--- src/rtl/logic_capture_engine.sv ---
// Transition-capture engine for the logic-analyzer datapath.
// It synchronises CH_W probe channels and writes one BRAM entry for each input change into a
// circular buffer of 2^ADDR_W entries. Capture stops after a pre/post-trigger split around an
// accepted edge-plus-pattern trigger.
// Optional feature: define LOGIC_CAPTURE_TIMESTAMP_EN to store a delta timestamp with each entry.
// With that macro, an entry is also forced once the delta counter saturates.
module logic_capture_engine #(
  parameter int unsigned CH_W   = 8,
  parameter int unsigned ADDR_W = 18,
  parameter int unsigned TS_W   = 16
) (
  input  logic                                       clk,
  input  logic                                       resetn,
  input  logic                                       start,
  input  logic                                       abort,
  input  logic [CH_W-1:0]                            trig_mask,
  input  logic [CH_W-1:0]                            trig_value,
  input  logic [((CH_W > 1) ? $clog2(CH_W) : 1)-1:0] edge_ch,
  input  logic [1:0]                                 edge_mode,
  input  logic [ADDR_W-1:0]                          pre_count,
  input  logic [CH_W-1:0]                            datain,
  output logic                                       bram_en,
  output logic                                       bram_we,
  output logic [ADDR_W-1:0]                          bram_addr,
  output logic [CH_W+TS_W-1:0]                       bram_din,
  output logic                                       busy,
  output logic                                       pre_met,
  output logic                                       triggered,
  output logic                                       done,
  output logic [ADDR_W-1:0]                          trig_addr,
  output logic [ADDR_W-1:0]                          wr_ptr
);

  localparam int unsigned EdgeW = (CH_W > 1) ? $clog2(CH_W) : 1;
  localparam int unsigned CntW  = ADDR_W + 1;
  localparam logic [CntW-1:0] Depth = {1'b1, {ADDR_W{1'b0}}};

  typedef enum logic [1:0] {StIdle, StArmed, StPost, StDone} state_e;

  state_e              state_q, state_d;
  logic [CH_W-1:0]     sync1_q, sync2_q, cur_q, prev_q;
  logic [ADDR_W-1:0]   wr_ptr_q, wr_ptr_d;
  logic [ADDR_W-1:0]   trig_addr_q, trig_addr_d;
  logic [CntW-1:0]     wcnt_q, wcnt_d;
  logic [CntW-1:0]     post_cnt_q, post_cnt_d;
  logic                pre_met_q, pre_met_d;
  logic                triggered_q, triggered_d;
  logic [CH_W-1:0]     cfg_mask_q, cfg_mask_d;
  logic [CH_W-1:0]     cfg_value_q, cfg_value_d;
  logic [EdgeW-1:0]    cfg_ch_q, cfg_ch_d;
  logic [1:0]          cfg_mode_q, cfg_mode_d;
  logic [CntW-1:0]     cfg_pre_q, cfg_pre_d;
  logic [CntW-1:0]     cfg_post_q, cfg_post_d;

  logic                busy_w, chg, edge_ok, pat_ok, hit, pre_ok, accept, base_wr, wr_en;
  logic                ts_force;
  logic [TS_W-1:0]     ts_field;

`ifdef LOGIC_CAPTURE_TIMESTAMP_EN
  logic [TS_W-1:0]     delta_q, delta_d;
  assign ts_force = busy_w && (delta_q == '1);
  assign ts_field = delta_q;
`else
  assign ts_force = 1'b0;
  assign ts_field = '0;
`endif

  assign busy_w = (state_q == StArmed) || (state_q == StPost);

  // Trigger evaluation and the single-write-per-cycle decision.
  always_comb begin
    chg = (cur_q != prev_q);
    edge_ok = 1'b0;
    unique case (cfg_mode_q)
      2'b00: edge_ok = 1'b1;
      2'b01: edge_ok = cur_q[cfg_ch_q] & ~prev_q[cfg_ch_q];
      2'b10: edge_ok = ~cur_q[cfg_ch_q] & prev_q[cfg_ch_q];
      2'b11: edge_ok = cur_q[cfg_ch_q] ^ prev_q[cfg_ch_q];
      default: edge_ok = 1'b0;
    endcase
    pat_ok  = &((cur_q ~^ cfg_value_q) | ~cfg_mask_q);
    hit     = edge_ok & pat_ok;
    base_wr = chg | ts_force;
    // Counting this cycle's change write lets a hit land on the cycle pre_met sets.
    pre_ok  = pre_met_q | ((wcnt_q + CntW'(base_wr)) >= cfg_pre_q);
    accept  = (state_q == StArmed) && hit && pre_ok && !abort;
    wr_en   = busy_w && !abort && (base_wr || accept);
  end

  // Next-state for the capture controller, counters and latched config.
  always_comb begin
    state_d     = state_q;
    wr_ptr_d    = wr_ptr_q;
    trig_addr_d = trig_addr_q;
    wcnt_d      = wcnt_q;
    post_cnt_d  = post_cnt_q;
    pre_met_d   = pre_met_q;
    triggered_d = triggered_q;
    cfg_mask_d  = cfg_mask_q;
    cfg_value_d = cfg_value_q;
    cfg_ch_d    = cfg_ch_q;
    cfg_mode_d  = cfg_mode_q;
    cfg_pre_d   = cfg_pre_q;
    cfg_post_d  = cfg_post_q;
`ifdef LOGIC_CAPTURE_TIMESTAMP_EN
    delta_d     = delta_q;
    if (busy_w) delta_d = wr_en ? '0 : delta_q + TS_W'(1);
`endif

    if (wr_en) begin
      wr_ptr_d = wr_ptr_q + ADDR_W'(1);
      wcnt_d   = (wcnt_q == Depth) ? wcnt_q : wcnt_q + CntW'(1);
    end
    if (busy_w && !abort) pre_met_d = pre_met_q | (wcnt_d >= cfg_pre_q);

    if (abort) begin
      state_d = StIdle;
    end else begin
      case (state_q)
        StIdle, StDone: begin
          if (start) begin
            cfg_mask_d  = trig_mask;
            cfg_value_d = trig_value;
            cfg_ch_d    = edge_ch;
            cfg_mode_d  = edge_mode;
            // An ADDR_W-bit pre_count can never exceed DEPTH-1, so no clamp is needed.
            cfg_pre_d   = {1'b0, pre_count};
            cfg_post_d  = Depth - {1'b0, pre_count};
            wr_ptr_d    = '0;
            trig_addr_d = '0;
            wcnt_d      = '0;
            post_cnt_d  = '0;
            pre_met_d   = 1'b0;
            triggered_d = 1'b0;
`ifdef LOGIC_CAPTURE_TIMESTAMP_EN
            delta_d     = '0;
`endif
            state_d     = StArmed;
          end
        end
        StArmed: begin
          if (accept) begin
            triggered_d = 1'b1;
            trig_addr_d = wr_ptr_q;
            post_cnt_d  = CntW'(1);
            state_d     = (cfg_post_q == CntW'(1)) ? StDone : StPost;
          end
        end
        StPost: begin
          if (wr_en) begin
            post_cnt_d = post_cnt_q + CntW'(1);
            if (post_cnt_d == cfg_post_q) state_d = StDone;
          end
        end
        default: state_d = StIdle;
      endcase
    end
  end

  // Two-stage synchroniser followed by current/previous sample registers.
  always_ff @(posedge clk or negedge resetn) begin
    if (!resetn) begin
      sync1_q <= '0;
      sync2_q <= '0;
      cur_q   <= '0;
      prev_q  <= '0;
    end else begin
      sync1_q <= datain;
      sync2_q <= sync1_q;
      cur_q   <= sync2_q;
      prev_q  <= cur_q;
    end
  end

  // Controller state, counters and latched configuration.
  always_ff @(posedge clk or negedge resetn) begin
    if (!resetn) begin
      state_q     <= StIdle;
      wr_ptr_q    <= '0;
      trig_addr_q <= '0;
      wcnt_q      <= '0;
      post_cnt_q  <= '0;
      pre_met_q   <= 1'b0;
      triggered_q <= 1'b0;
      cfg_mask_q  <= '0;
      cfg_value_q <= '0;
      cfg_ch_q    <= '0;
      cfg_mode_q  <= '0;
      cfg_pre_q   <= '0;
      cfg_post_q  <= '0;
`ifdef LOGIC_CAPTURE_TIMESTAMP_EN
      delta_q     <= '0;
`endif
    end else begin
      state_q     <= state_d;
      wr_ptr_q    <= wr_ptr_d;
      trig_addr_q <= trig_addr_d;
      wcnt_q      <= wcnt_d;
      post_cnt_q  <= post_cnt_d;
      pre_met_q   <= pre_met_d;
      triggered_q <= triggered_d;
      cfg_mask_q  <= cfg_mask_d;
      cfg_value_q <= cfg_value_d;
      cfg_ch_q    <= cfg_ch_d;
      cfg_mode_q  <= cfg_mode_d;
      cfg_pre_q   <= cfg_pre_d;
      cfg_post_q  <= cfg_post_d;
`ifdef LOGIC_CAPTURE_TIMESTAMP_EN
      delta_q     <= delta_d;
`endif
    end
  end

  // The write strobe is decoded from registered state so abort and reset gate it at once.
  assign bram_en   = wr_en;
  assign bram_we   = wr_en;
  assign bram_addr = wr_ptr_q;
  assign bram_din  = {ts_field, cur_q};
  assign busy      = busy_w;
  assign pre_met   = pre_met_q;
  assign triggered = triggered_q;
  assign done      = (state_q == StDone);
  assign trig_addr = trig_addr_q;
  assign wr_ptr    = wr_ptr_q;

endmodule

--- config.mk ---
export PLATFORM = asap7
export DESIGN_NAME = logic_capture_engine
export DESIGN_NICKNAME = d
export VERILOG_FILES = /design/src/rtl/logic_capture_engine.sv
export SDC_FILE = /design/constraint.sdc
export NUM_CORES = 1
export LEC_CHECK = 0
export ABC_AREA = 1
export BUFFER_PORTS_ARGS = -buffer_cell BUFx2_ASAP7_75t_R
export CAP_MARGIN = 20
export CORE_MARGIN = 2
export CORE_UTILIZATION = 35
export CORNER = BC
export CTS_BUF_LIST = BUFx8_ASAP7_75t_R
export DETAILED_ROUTE_END_ITERATION = 10
export GPL_TIMING_DRIVEN = 0
export RECOVER_POWER = 100
export SYNTH_ARGS = -nofsm -noshare
export SYNTH_HDL_FRONTEND = slang
export SYNTH_SLANG_ARGS = --single-unit
--- constraint.sdc ---
# times in ps, capacitances in fF
create_clock -name clk -period 720 [get_ports clk]
set_clock_uncertainty 10 [all_clocks]
set_input_delay 108 -clock clk [delete_from_list [all_inputs] [get_ports clk]]
set_output_delay 108 -clock clk [all_outputs]
set_load 0.5 [all_outputs]
==> results.md, run 1 <==
* Status: complete, no violations
* Final Critical Period at 638 ps
* Routed vias/inst at 6.69
* Crit path kind: register to primary output
* Register area share after synthesis at 37.0%
* Max rail drop VDD at 2.36 mV
* Core Util, Final at 40.9%
* Initial core utilization at 35.5%
* Clk Latency, worst-skew pair at 54 ps
* Global-route wire length before repair at 6.12 mm
* Clk buf depth at 2
* DRT M2 WL at 1.52 mm
* Data arrival, critical path at 520 ps
* Via count at 12100
* WL M3 at 2.04 mm
* Setup crit end kind: primary output
* Worst slew pin tran at 252 ps
* H-tree depth at 4
* Yosys cell types at 34
* Synth area leader: DFFASRHQNx1
* Final setup vio count at 0
* Placed cell count at 1781
* Root Driver: BUFx8
* CTS resizes at 0
* Die area at 682 um2
* Post-synth top flop: DFFASRHQNx1
* Final hold violation count at 0
* Period utilization at 88.6%
* Ys Warns at 1
* Adder-cell share of the synthesized area at 0.306%
* Average wire per standard cell at 2.22 um
* RSZ-0062 raised after global routing: false
* Most common cell in the synthesized netlist: INVx1
* Hold Crit Class: register to register
* Simple-gate portion of the synthesized area at 26.5%
* Pwr per Cell Area at 7500 mW/mm2
* Max_slew headroom at 21.2%
* Final non-filler cell total at 1813
* Post-synthesis xor/xnor area fraction at 7.30%
* Hold_buf cts at 0
* Hold Slack at 17.2 ps
* Largest family of logic cells by synthesized area: simple AND/OR/NAND/NOR gates
* Fin. max-slew vios at 0
* M4 wire len at 277 um
* Core ar. at 482 um2
* Layout overhead on the synthesized area at 15.0%
* CTS tree: done
* Clk slew on worst S/H paths at 16 ps
* Setup crit start kind: register
* Placed instance area at 193 um2
* Max-cap violations at 0
* Mapped Cells at 1318
* Synthesized area at 171 um2
* Leakage at 103 nW
* Vias in the first global route at 11000
* GR Util All Layers at 7.22%
* Final WL at 4.02 mm
* Crit path cell chain: XOR2x2, NOR2x1, NAND2x1, NOR2x1, OAI21x1, INVx1, OAI21x1, NAND2x1, NAND2x1, NOR2x1, AOI21x1, NAND3x1, AOI21x1, BUFx2, NOR2x2, BUFx2, BUFx2
* FP Rows at 81
* Initial DRC count at 208
* Min-Delay Path Depth at 1
* Largest stage delay on the critical path at 62 ps
* Worst-path maximum fanout at 11
* Cts bufs inserted at 17
* Fillers at 2469
* GP Congestion at 0.568
* # diodes at 0
* Grt total ovfl at 0
* Worst EP required at 602 ps
* Clock Sinks at 167
* Detail Route Antenna Nets at 0
* CP max-delay cell: DFFASRHQNx1
* Synth Register Bits at 167
* Most area-consuming cells after synthesis: DFFASRHQNx1 37%, NOR2x1 8.1%, XOR2x2 6.1%, AO21x1 5.6%, NAND2x1 5.5%
* Fraction of layout cells with a size suffix above 1 at 24.6%
* Die Ht at 26.1 um
* Nets at 1689
* Die width at 26.1 um
* I/O Pins at 135
* Syn Area/Cell at 0.130 um2
* Post-route design area at 197 um2
* Asr flop ratio synth at 100%
* DP Wirelength at 3.20 mm
* TNS Setup at 0 ps
* Largest net degree at the start of global routing at 66
* Drt pass-1 iters at 4
* Post-synthesis compound-gate area fraction at 19.4%
* Max Freq at 1570 MHz
* # Post-CTS Setup Buffers at 0
* Post-synth top cells: 215 x INVx1, 167 x DFFASRHQNx1, 158 x NOR2x1
* IO buf count at 118
* Residual DRC at 0
* Post-synth top area share at 37.0%
* FF-to-FF path depth at 25
## cell type report
type | instances | area, um2 | area share [%]
clock buffer | 19 | 3.32 | 1.69
clock inverter | 13 | 1.56 | 0.792
tap | 162 | 4.72 | 2.40
multi-input combinational | 843 | 91.2 | 46.3
buffer | 89 | 6.65 | 3.38
tie | 183 | 8.00 | 4.06
sequential | 167 | 63.3 | 32.1
timing repair buffer | 120 | 8.75 | 4.44
inverter | 217 | 9.52 | 4.83
## path summary, 6_finish.rpt
kind | from | endpoint | slack [ps]
max | cur_q[2]$_DFF_PN0_ | bram_we | 82
min | sync2_q[2]$_DFF_PN0_ | cur_q[2]$_DFF_PN0_ | 17
max reg2reg | cur_q[2]$_DFF_PN0_ | pre_met$_DFF_PN0_ | 126
min reg2reg | sync2_q[2]$_DFF_PN0_ | cur_q[2]$_DFF_PN0_ | 17
max in group asynchronous | resetn | bram_addr[3]$_DFF_PN0_ | 393
min in group asynchronous | resetn | wcnt_q[18]$_DFF_PN0_ | 61
## registers in the layout (all words and copies together) (netlist names), 2 cells and up
signal,flops
cfg_post_q,19
post_cnt_q,19
wcnt_q,19
bram_addr,18
trig_addr,18
cfg_pre_q,17
cfg_mask_q,8
cfg_value_q,8
cur_q,8
prev_q,8
sync1_q,8
sync2_q,8
cfg_ch_q,3
cfg_mode_q,2
state_q,2
## worst max-delay path, delay by kind of cell (launching register included)
kind	cells	cell delay [ps]
buffers and inverters	4	88
XOR/XNOR	1	34
AO/OA/AOI/OAI	4	68
flip-flops	1	62
AND/OR/NAND/NOR	8	188
## cell usage in the layout, fill, tap and decap left out, drive strengths merged
cell type	instances
AND2	23
OR2	4
AND4	9
INV	228
NAND2	118
OA21	27
AND5	7
CKINVDC	2
NOR3	27
AO21	110
TIELO	16
XNOR2	13
AND3	58
TIEHI	167
NOR2	175
AO32	18
OA22	1
AOI211	1
AOI21	65
OAI22	8
DFFASRHQN	167
XOR2	65
NAND3	28
MAJ	4
AO22	7
OAI21	70
OA211	5
BUF	228
## cells by family after synthesis
group,after synthesis
XOR/XNOR,78
other,2
AND/OR/NAND/NOR,449
AO/OA/AOI/OAI,312
buffers and inverters,306
flip-flops,167
adder cells (fa/ha/maj),4
## per-layer routing
layer | global-route usage, % | up-vias | part of all wire, %
M7 | 0 | - | 0
M6 | 0 | 0 | 0
M5 | 2.35 | 0 | 4.3
M4 | 2.11 | 159 | 6.9
M3 | 14.9 | 543 | 51
M2 | 15.8 | 6781 | 38
M1 | - | 4640 | -
## metrics by stage
stage / total power, mW / worst slack (ps)
after floorplan: 1.09 / 256
after CTS: 1.49 / 114
final: 1.48 / 81.8
after global placement: 1.21 / 181
after detailed placement: 1.21 / 177
after global routing: 1.54 / 59.7
## power breakdown
part	internal (mW)	switching [mW]
Combinational	0.319	0.424
Sequential	0.372	0.0873
Clock	0.131	0.143
No activity file was read; power rests on OpenSTA's default activity.
==> inputs of run 2 (changes only) <==
CELL_PAD_IN_SITES_DETAIL_PLACEMENT = 1   (was unset)
CELL_PAD_IN_SITES_GLOBAL_PLACEMENT = 2   (was unset)
PLACE_DENSITY_LB_ADDON = 0.1   (was unset)
==> results.md, run 2 (synthesized netlist as in run 1, its figures left out) <==
* Status: complete, no violations (unchanged)
* Tot Pwr at 1.49 mW (was 1.48 mW)
* Setup crit end kind: primary output (unchanged)
* Routed vias/inst at 6.67 (was 6.69)
* CTS resizes at 0 (unchanged)
* Initial core utilization at 35.5% (unchanged)
* DP Worst Slack at 183 ps (was 177 ps)
* CP max-delay cell: NOR2x1 (was DFFASRHQNx1)
* Crit path cell chain: XOR2x2, NOR2x1, NAND2x1, NOR2x1, OAI21x1, INVx1, OAI21x1, NAND2x1, NAND2x1, NOR2x1, AOI21x1, NAND3x1, AOI21x1, BUFx2, NOR2x2, BUFx2, BUFx2 (unchanged)
* # Post-CTS Setup Buffers at 0 (unchanged)
* M4 wire len at 261 um (was 277 um)
* Final WL at 4.45 mm (was 4.02 mm)
* Drt pass-1 iters at 4 (unchanged)
* Clk buf depth at 2 (unchanged)
* Via count at 12100 (about the same)
* Min-Delay Path Depth at 1 (unchanged)
* Final setup vio count at 0 (unchanged)
* Hold_buf cts at 0 (unchanged)
* Detail Route Antenna Nets at 0 (unchanged)
* Final Critical Period at 625 ps (was 638 ps)
* Top cell family by delay on the critical path: simple AND/OR/NAND/NOR gates (unchanged)
* Most frequent cells in the layout: 216 x INVx1, 206 x BUFx2, 167 x DFFASRHQNx1, 167 x TIEHIx1, 162 x NOR2x1 (was 216 x INVx1, 206 x BUFx2, 167 x DFFASRHQNx1, 167 x TIEHIx1, 161 x NOR2x1)
* Cts bufs inserted at 17 (unchanged)
* Pwr per Cell Area at 7550 mW/mm2 (was 7500 mW/mm2)
* FF-to-FF path depth at 23 (was 25)
* HP Start: sync2_q[6]$_DFF_PN0_ (was sync2_q[2]$_DFF_PN0_)
* Die Ht at 26.1 um (unchanged)
* Hold Crit Class: register to register (unchanged)
* Clk Latency, worst-skew pair at 54 ps (about the same)
* Fin. max-slew vios at 0 (unchanged)
* WL M3 at 2.20 mm (was 2.04 mm)
* Clk slew on worst S/H paths at 14 ps (was 16 ps)
* # diodes at 0 (unchanged)
* Worst-path maximum fanout at 11 (unchanged)
* I/O Pins at 135 (unchanged)
* R2R Path Start: cur_q[2]$_DFF_PN0_ (unchanged)
* Global-route wire length before repair at 6.67 mm (was 6.12 mm)
* Layout overhead on the synthesized area at 15.2% (was 15.0%)
* R2R Path End: bram_addr[14]$_DFF_PN0_ (was pre_met$_DFF_PN0_)
* Core ar. at 482 um2 (unchanged)
* Max Freq at 1600 MHz (was 1570 MHz)
* GR Util All Layers at 7.96% (was 7.22%)
* TNS Setup at 0 ps (unchanged)
* Most common cell after layout, fill and taps aside: INVx1 (unchanged)
* Fraction of layout cells with a size suffix above 1 at 24.6% (about the same)
* RSZ-0062 raised after global routing: false (unchanged)
* WHS Endpoint: cur_q[6]$_DFF_PN0_ (was cur_q[2]$_DFF_PN0_)
* Initial DRC count at 285 (was 208)
* Worst EP required at 602 ps (about the same)
* Residual DRC at 0 (unchanged)
* Clock Sinks at 167 (unchanged)
* DP Wirelength at 3.50 mm (was 3.20 mm)
* CTS tree: done (unchanged)
* Root Driver: BUFx8 (unchanged)
* GP Congestion at 0.560 (was 0.568)
* Leakage at 103 nW (about the same)
* Final worst slack at 95.2 ps (was 81.8 ps)
* Setup crit start kind: register (unchanged)
* Data arrival, critical path at 507 ps (was 520 ps)
* FP Rows at 81 (unchanged)
* Max_slew headroom at 14.5% (was 21.2%)
* Fillers at 3188 (was 2469)
* Period utilization at 86.8% (was 88.6%)
* Vias in the first global route at 11300 (was 11000)
* Biggest regs: cfg_post_q: 19 flops, post_cnt_q: 19 flops, wcnt_q: 19 flops (unchanged)
* Largest net degree at the start of global routing at 64 (was 66)
* Die area at 682 um2 (unchanged)
* Max-cap violations at 0 (unchanged)
* Area used by multi-input combinational logic at 91.1 um2 (was 91.2 um2)
* Crit path buffers/inverters at 4 (unchanged)
* R2R Setup Slk at 134 ps (was 126 ps)
* Final hold violation count at 0 (unchanged)
* Crit path kind: register to primary output (unchanged)
* Average wire per standard cell at 2.46 um (was 2.22 um)
* IO buf count at 118 (unchanged)
* H-tree depth at 4 (unchanged)
* Die width at 26.1 um (unchanged)
* Seq. cell area at 63.3 um2 (unchanged)
* Grt total ovfl at 0 (unchanged)
* Nets at 1690 (was 1689)
* Max rail drop VDD at 2.66 mV (was 2.36 mV)
* DRT M2 WL at 1.89 mm (was 1.52 mm)
* Largest stage delay on the critical path at 60 ps (was 62 ps)
* Worst slew pin tran at 274 ps (was 252 ps)
## run 2: report_power, final
group,internal [mW],total (mW),leakage (nW),switching [mW]
Combinational,0.319,0.748,81.2,0.429
Clock,0.127,0.281,3.81,0.153
Sequential,0.372,0.461,18.2,0.0893
## run 2: final cells by class
cell class / count / share of cell area (%)
repair buffers: 121 / 4.49
inverters: 217 / 4.83
multi-input cells: 843 / 46.2
tie cells: 183 / 4.06
plain buffers: 89 / 3.37
well taps: 162 / 2.39
flip-flops and latches: 167 / 32.1
clock buffers: 18 / 1.60
clock inverters: 14 / 0.998
## run 2: per-stage QoR
stage	util, %	hold WS, ps	instances	cell area (um2)
4_1_cts	41.2	18.8	1814	199
3_5_place_dp	40.2	21.3	1782	193
5_1_grt	40.9	19.9	1814	197
3_3_place_gp	40.0	21.0	1779	193
2_1_floorplan	-	20.8	1499	179
6_report	40.9	18.9	1814	197
## run 2: per-layer routing
metal / up-vias / share of wire [%] / global-route usage, %
M5: 0 / 2.3 / 1.91
M2: 6954 / 43 / 18.2
M6: 0 / 0 / 0
M3: 412 / 49 / 16.1
M4: 100 / 5.9 / 2.56
M1: 4642 / - / -
M7: - / 0 / 0
## run 2: worst max-delay path by stage
stage	depth (start not counted)	from	end	slack (ps)
final	17	cur_q[2]$_DFF_PN0_	bram_we	95
after global routing	17	cur_q[2]$_DFF_PN0_	bram_we	66
after CTS	17	cur_q[2]$_DFF_PN0_	bram_we	119
after detailed placement	17	cur_q[2]$_DFF_PN0_	bram_we	183
after global placement	26	cur_q[2]$_DFF_PN0_	pre_met$_DFF_PN0_	185
after floorplan	17	cur_q[1]$_DFF_PN0_	bram_we	256
==> inputs of run 3 (changes only) <==
CTS_BUF_LIST = BUFx8_ASAP7_75t_R BUFx16f_ASAP7_75t_R   (was BUFx8_ASAP7_75t_R)
clock period = 610 ps   (was 720 ps; I/O delays follow)
==> results.md, run 3 (synthesized netlist as in run 1, its figures left out) <==
* Die width at 26.1 um (unchanged)
* # diodes at 0 (unchanged)
* Top sig layer: M5 (unchanged)
* RSZ-0062 raised after global routing: false (unchanged)
* Min-Delay Path Depth at 1 (unchanged)
* Fin. max-slew vios at 0 (unchanged)
* Grt total ovfl at 0 (unchanged)
* Clk buf depth at 2 (unchanged)
* Global-route wire length before repair at 6.68 mm (was 6.67 mm)
* Hold_buf cts at 0 (unchanged)
* R2R Path Start: cur_q[2]$_DFF_PN0_ (unchanged)
* Fraction of layout cells with a size suffix above 1 at 25.0% (was 24.6%)
* Layout overhead on the synthesized area at 17.0% (was 15.2%)
* Power share of the clock group at 25.2% (was 18.8%)
* H-tree depth at 4 (unchanged)
* Average wire per standard cell at 2.45 um (was 2.46 um)
* Status: complete, no violations (unchanged)
* GP Congestion at 0.560 (unchanged)
* Most common cell after layout, fill and taps aside: INVx1 (unchanged)
* R2R Path End: bram_addr[14]$_DFF_PN0_ (unchanged)
* Final WL at 4.46 mm (was 4.45 mm)
* Clk slew on worst S/H paths at 11 ps (was 14 ps)
* Worst-path maximum fanout at 11 (unchanged)
* IO buf count at 118 (unchanged)
* Placed instance area at 193 um2 (unchanged)
* Initial core utilization at 35.5% (unchanged)
* Via count at 12200 (was 12100)
* Hold Crit Class: input port to register (was register to register)
* Vias in the first global route at 11300 (about the same)
* Sequential Power Share at 28.6% (was 31.0%)
* Post-route design area at 200 um2 (was 197 um2)
* Most frequent cells in the layout: 216 x INVx1, 206 x BUFx2, 167 x DFFASRHQNx1, 167 x TIEHIx1, 159 x NOR2x1 (was 216 x INVx1, 206 x BUFx2, 167 x DFFASRHQNx1, 167 x TIEHIx1, 162 x NOR2x1)
* Pint at 1.09 mW (was 0.819 mW)
* FF-to-FF path depth at 26 (was 23)
* Switching Power at 0.819 mW (was 0.671 mW)
* Crit path kind: register to primary output (unchanged)
* Nets at 1696 (was 1690)
* M4 wire len at 263 um (was 261 um)
* R2R Setup Slk at 56 ps (was 134 ps)
* Sw Ratio at 42.9% (was 45.0%)
* Routed vias/inst at 6.69 (was 6.67)
* Setup crit end kind: primary output (unchanged)
* Initial DRC count at 252 (was 285)
* Final Critical Period at 579 ps
* Worst slew pin tran at 279 ps (was 274 ps)
* Root Driver: BUFx8 (unchanged)
* Max-cap violations at 0 (unchanged)
* Cts bufs inserted at 17 (unchanged)
* CTS resizes at 0 (unchanged)
* Pwr per Cell Area at 9540 mW/mm2 (was 7550 mW/mm2)
* Core ar. at 482 um2 (unchanged)
* Max_slew headroom at 12.7% (was 14.5%)
* WHS Endpoint: sync1_q[2]$_DFF_PN0_ (was cur_q[6]$_DFF_PN0_)
* Max rail drop VDD at 3.74 mV (was 2.66 mV)
* Max Freq at 1730 MHz
* # Post-CTS Setup Buffers at 0 (unchanged)
* FP Rows at 81 (unchanged)
* WL M3 at 2.21 mm (was 2.20 mm)
* Biggest regs: cfg_post_q: 19 flops, post_cnt_q: 19 flops, wcnt_q: 19 flops (unchanged)
* Final hold violation count at 0 (unchanged)
* Drt pass-1 iters at 4 (unchanged)
* Core Util, Final at 41.6% (was 40.9%)
* Die Ht at 26.1 um (unchanged)
* Comb pwr share at 46.2% (was 50.2%)
* TNS Setup at 0 ps (unchanged)
* DP Wirelength at 3.50 mm (unchanged)
* CTS tree: done (unchanged)
* Data arrival, critical path at 477 ps (was 507 ps)
* Period utilization at 94.9%
* Setup crit start kind: register (unchanged)
* Clk Latency, worst-skew pair at 64 ps (was 54 ps)
* Final setup vio count at 0 (unchanged)
* DRT M2 WL at 1.88 mm (was 1.89 mm)
* HP Start: datain[2] (was sync2_q[6]$_DFF_PN0_)
* Worst EP required at 508 ps (was 602 ps)
* Die area at 682 um2 (unchanged)
* Residual DRC at 0 (unchanged)
* Clock Sinks at 167 (unchanged)
* Detail Route Antenna Nets at 0 (unchanged)
* GR Util All Layers at 7.98% (was 7.96%)
* Leakage at 107 nW (was 103 nW)
* Largest net degree at the start of global routing at 64 (unchanged)
* I/O Pins at 135 (unchanged)
run 3: cell count changes in the layout (fill, tap and decap cells not counted):
cell     before  now
BUFx16f       0   16
BUFx8        18    2
BUFx3         0    4
NOR2x1      162  159
NOR2x2       13   16
BUFx6f        1    3
run 3: power groups by stage:
stage	combinational, mW	sequential [mW]	clock [mW]
finish	0.884	0.546	0.482
global route	0.933	0.554	0.505
CTS	0.897	0.548	0.491
detailed placement	0.894	0.554	0
global placement	0.886	0.557	0
floorplan	0.761	0.531	0
run 3: layer usage:
metal	vias to the layer above	global-route usage, %
M1	4654	-
M7	-	0
M3	398	16.2
M2	7027	18.2
M4	104	2.49
M6	0	0
M5	0	2.00
run 3: area by class of cell:
| cell class | instances | area [um2] |
|---|---|---|
| multi-input combinational | 843 | 91.3 |
| clock buffer | 18 | 5.48 |
| tap | 162 | 4.72 |
| inverter | 217 | 9.52 |
| timing repair buffer | 127 | 9.42 |
| fill | 3185 | 281 |
| buffer | 89 | 6.72 |
| sequential | 167 | 63.3 |
| tie | 183 | 8.00 |
| clock inverter | 14 | 1.97 |
run 3: worst max-delay path by stage:
stage | slack, ps | start | to | cells past startpoint
2_1_floorplan | 147 | cur_q[2]$_DFF_PN0_ | bram_addr[14]$_DFF_PN0_ | 23
3_3_place_gp | 75 | cur_q[2]$_DFF_PN0_ | pre_met$_DFF_PN0_ | 26
3_5_place_dp | 73 | cur_q[2]$_DFF_PN0_ | pre_met$_DFF_PN0_ | 26
4_1_cts | 14 | cur_q[2]$_DFF_PN0_ | bram_we | 17
5_1_grt | 11 | cur_q[1]$_DFF_PN0_ | bram_we | 18
6_report | 31 | cur_q[1]$_DFF_PN0_ | bram_we | 18
run 3: critical path, cell delays in order (launching register included):
cell and delay [ps]:
DFFASRHQNx1 62, XNOR2x2 31, NAND2x1 12, NOR2x2 20, NAND2x2 27, BUFx4f 27, NAND2x1 10, XOR2x2 29
XOR2x2 26, NOR3x1 9, NAND2x1 10, NOR2x1 11, INVx1 9, AOI21x1 13, AOI21x1 13, BUFx6f 18
NOR2x2 30, BUFx2 26, BUFx2 13
run 3: stage by stage:
stage	cells	setup slack [ps]	hold WS, ps	power (mW)
5_1_grt	1820	10.8	9.87	1.99
2_1_floorplan	1499	147	20.8	1.29
3_5_place_dp	1782	73.2	21.3	1.45
4_1_cts	1814	14.3	8.85	1.94
3_3_place_gp	1779	74.6	21.0	1.44
6_report	1820	31.1	16.4	1.91
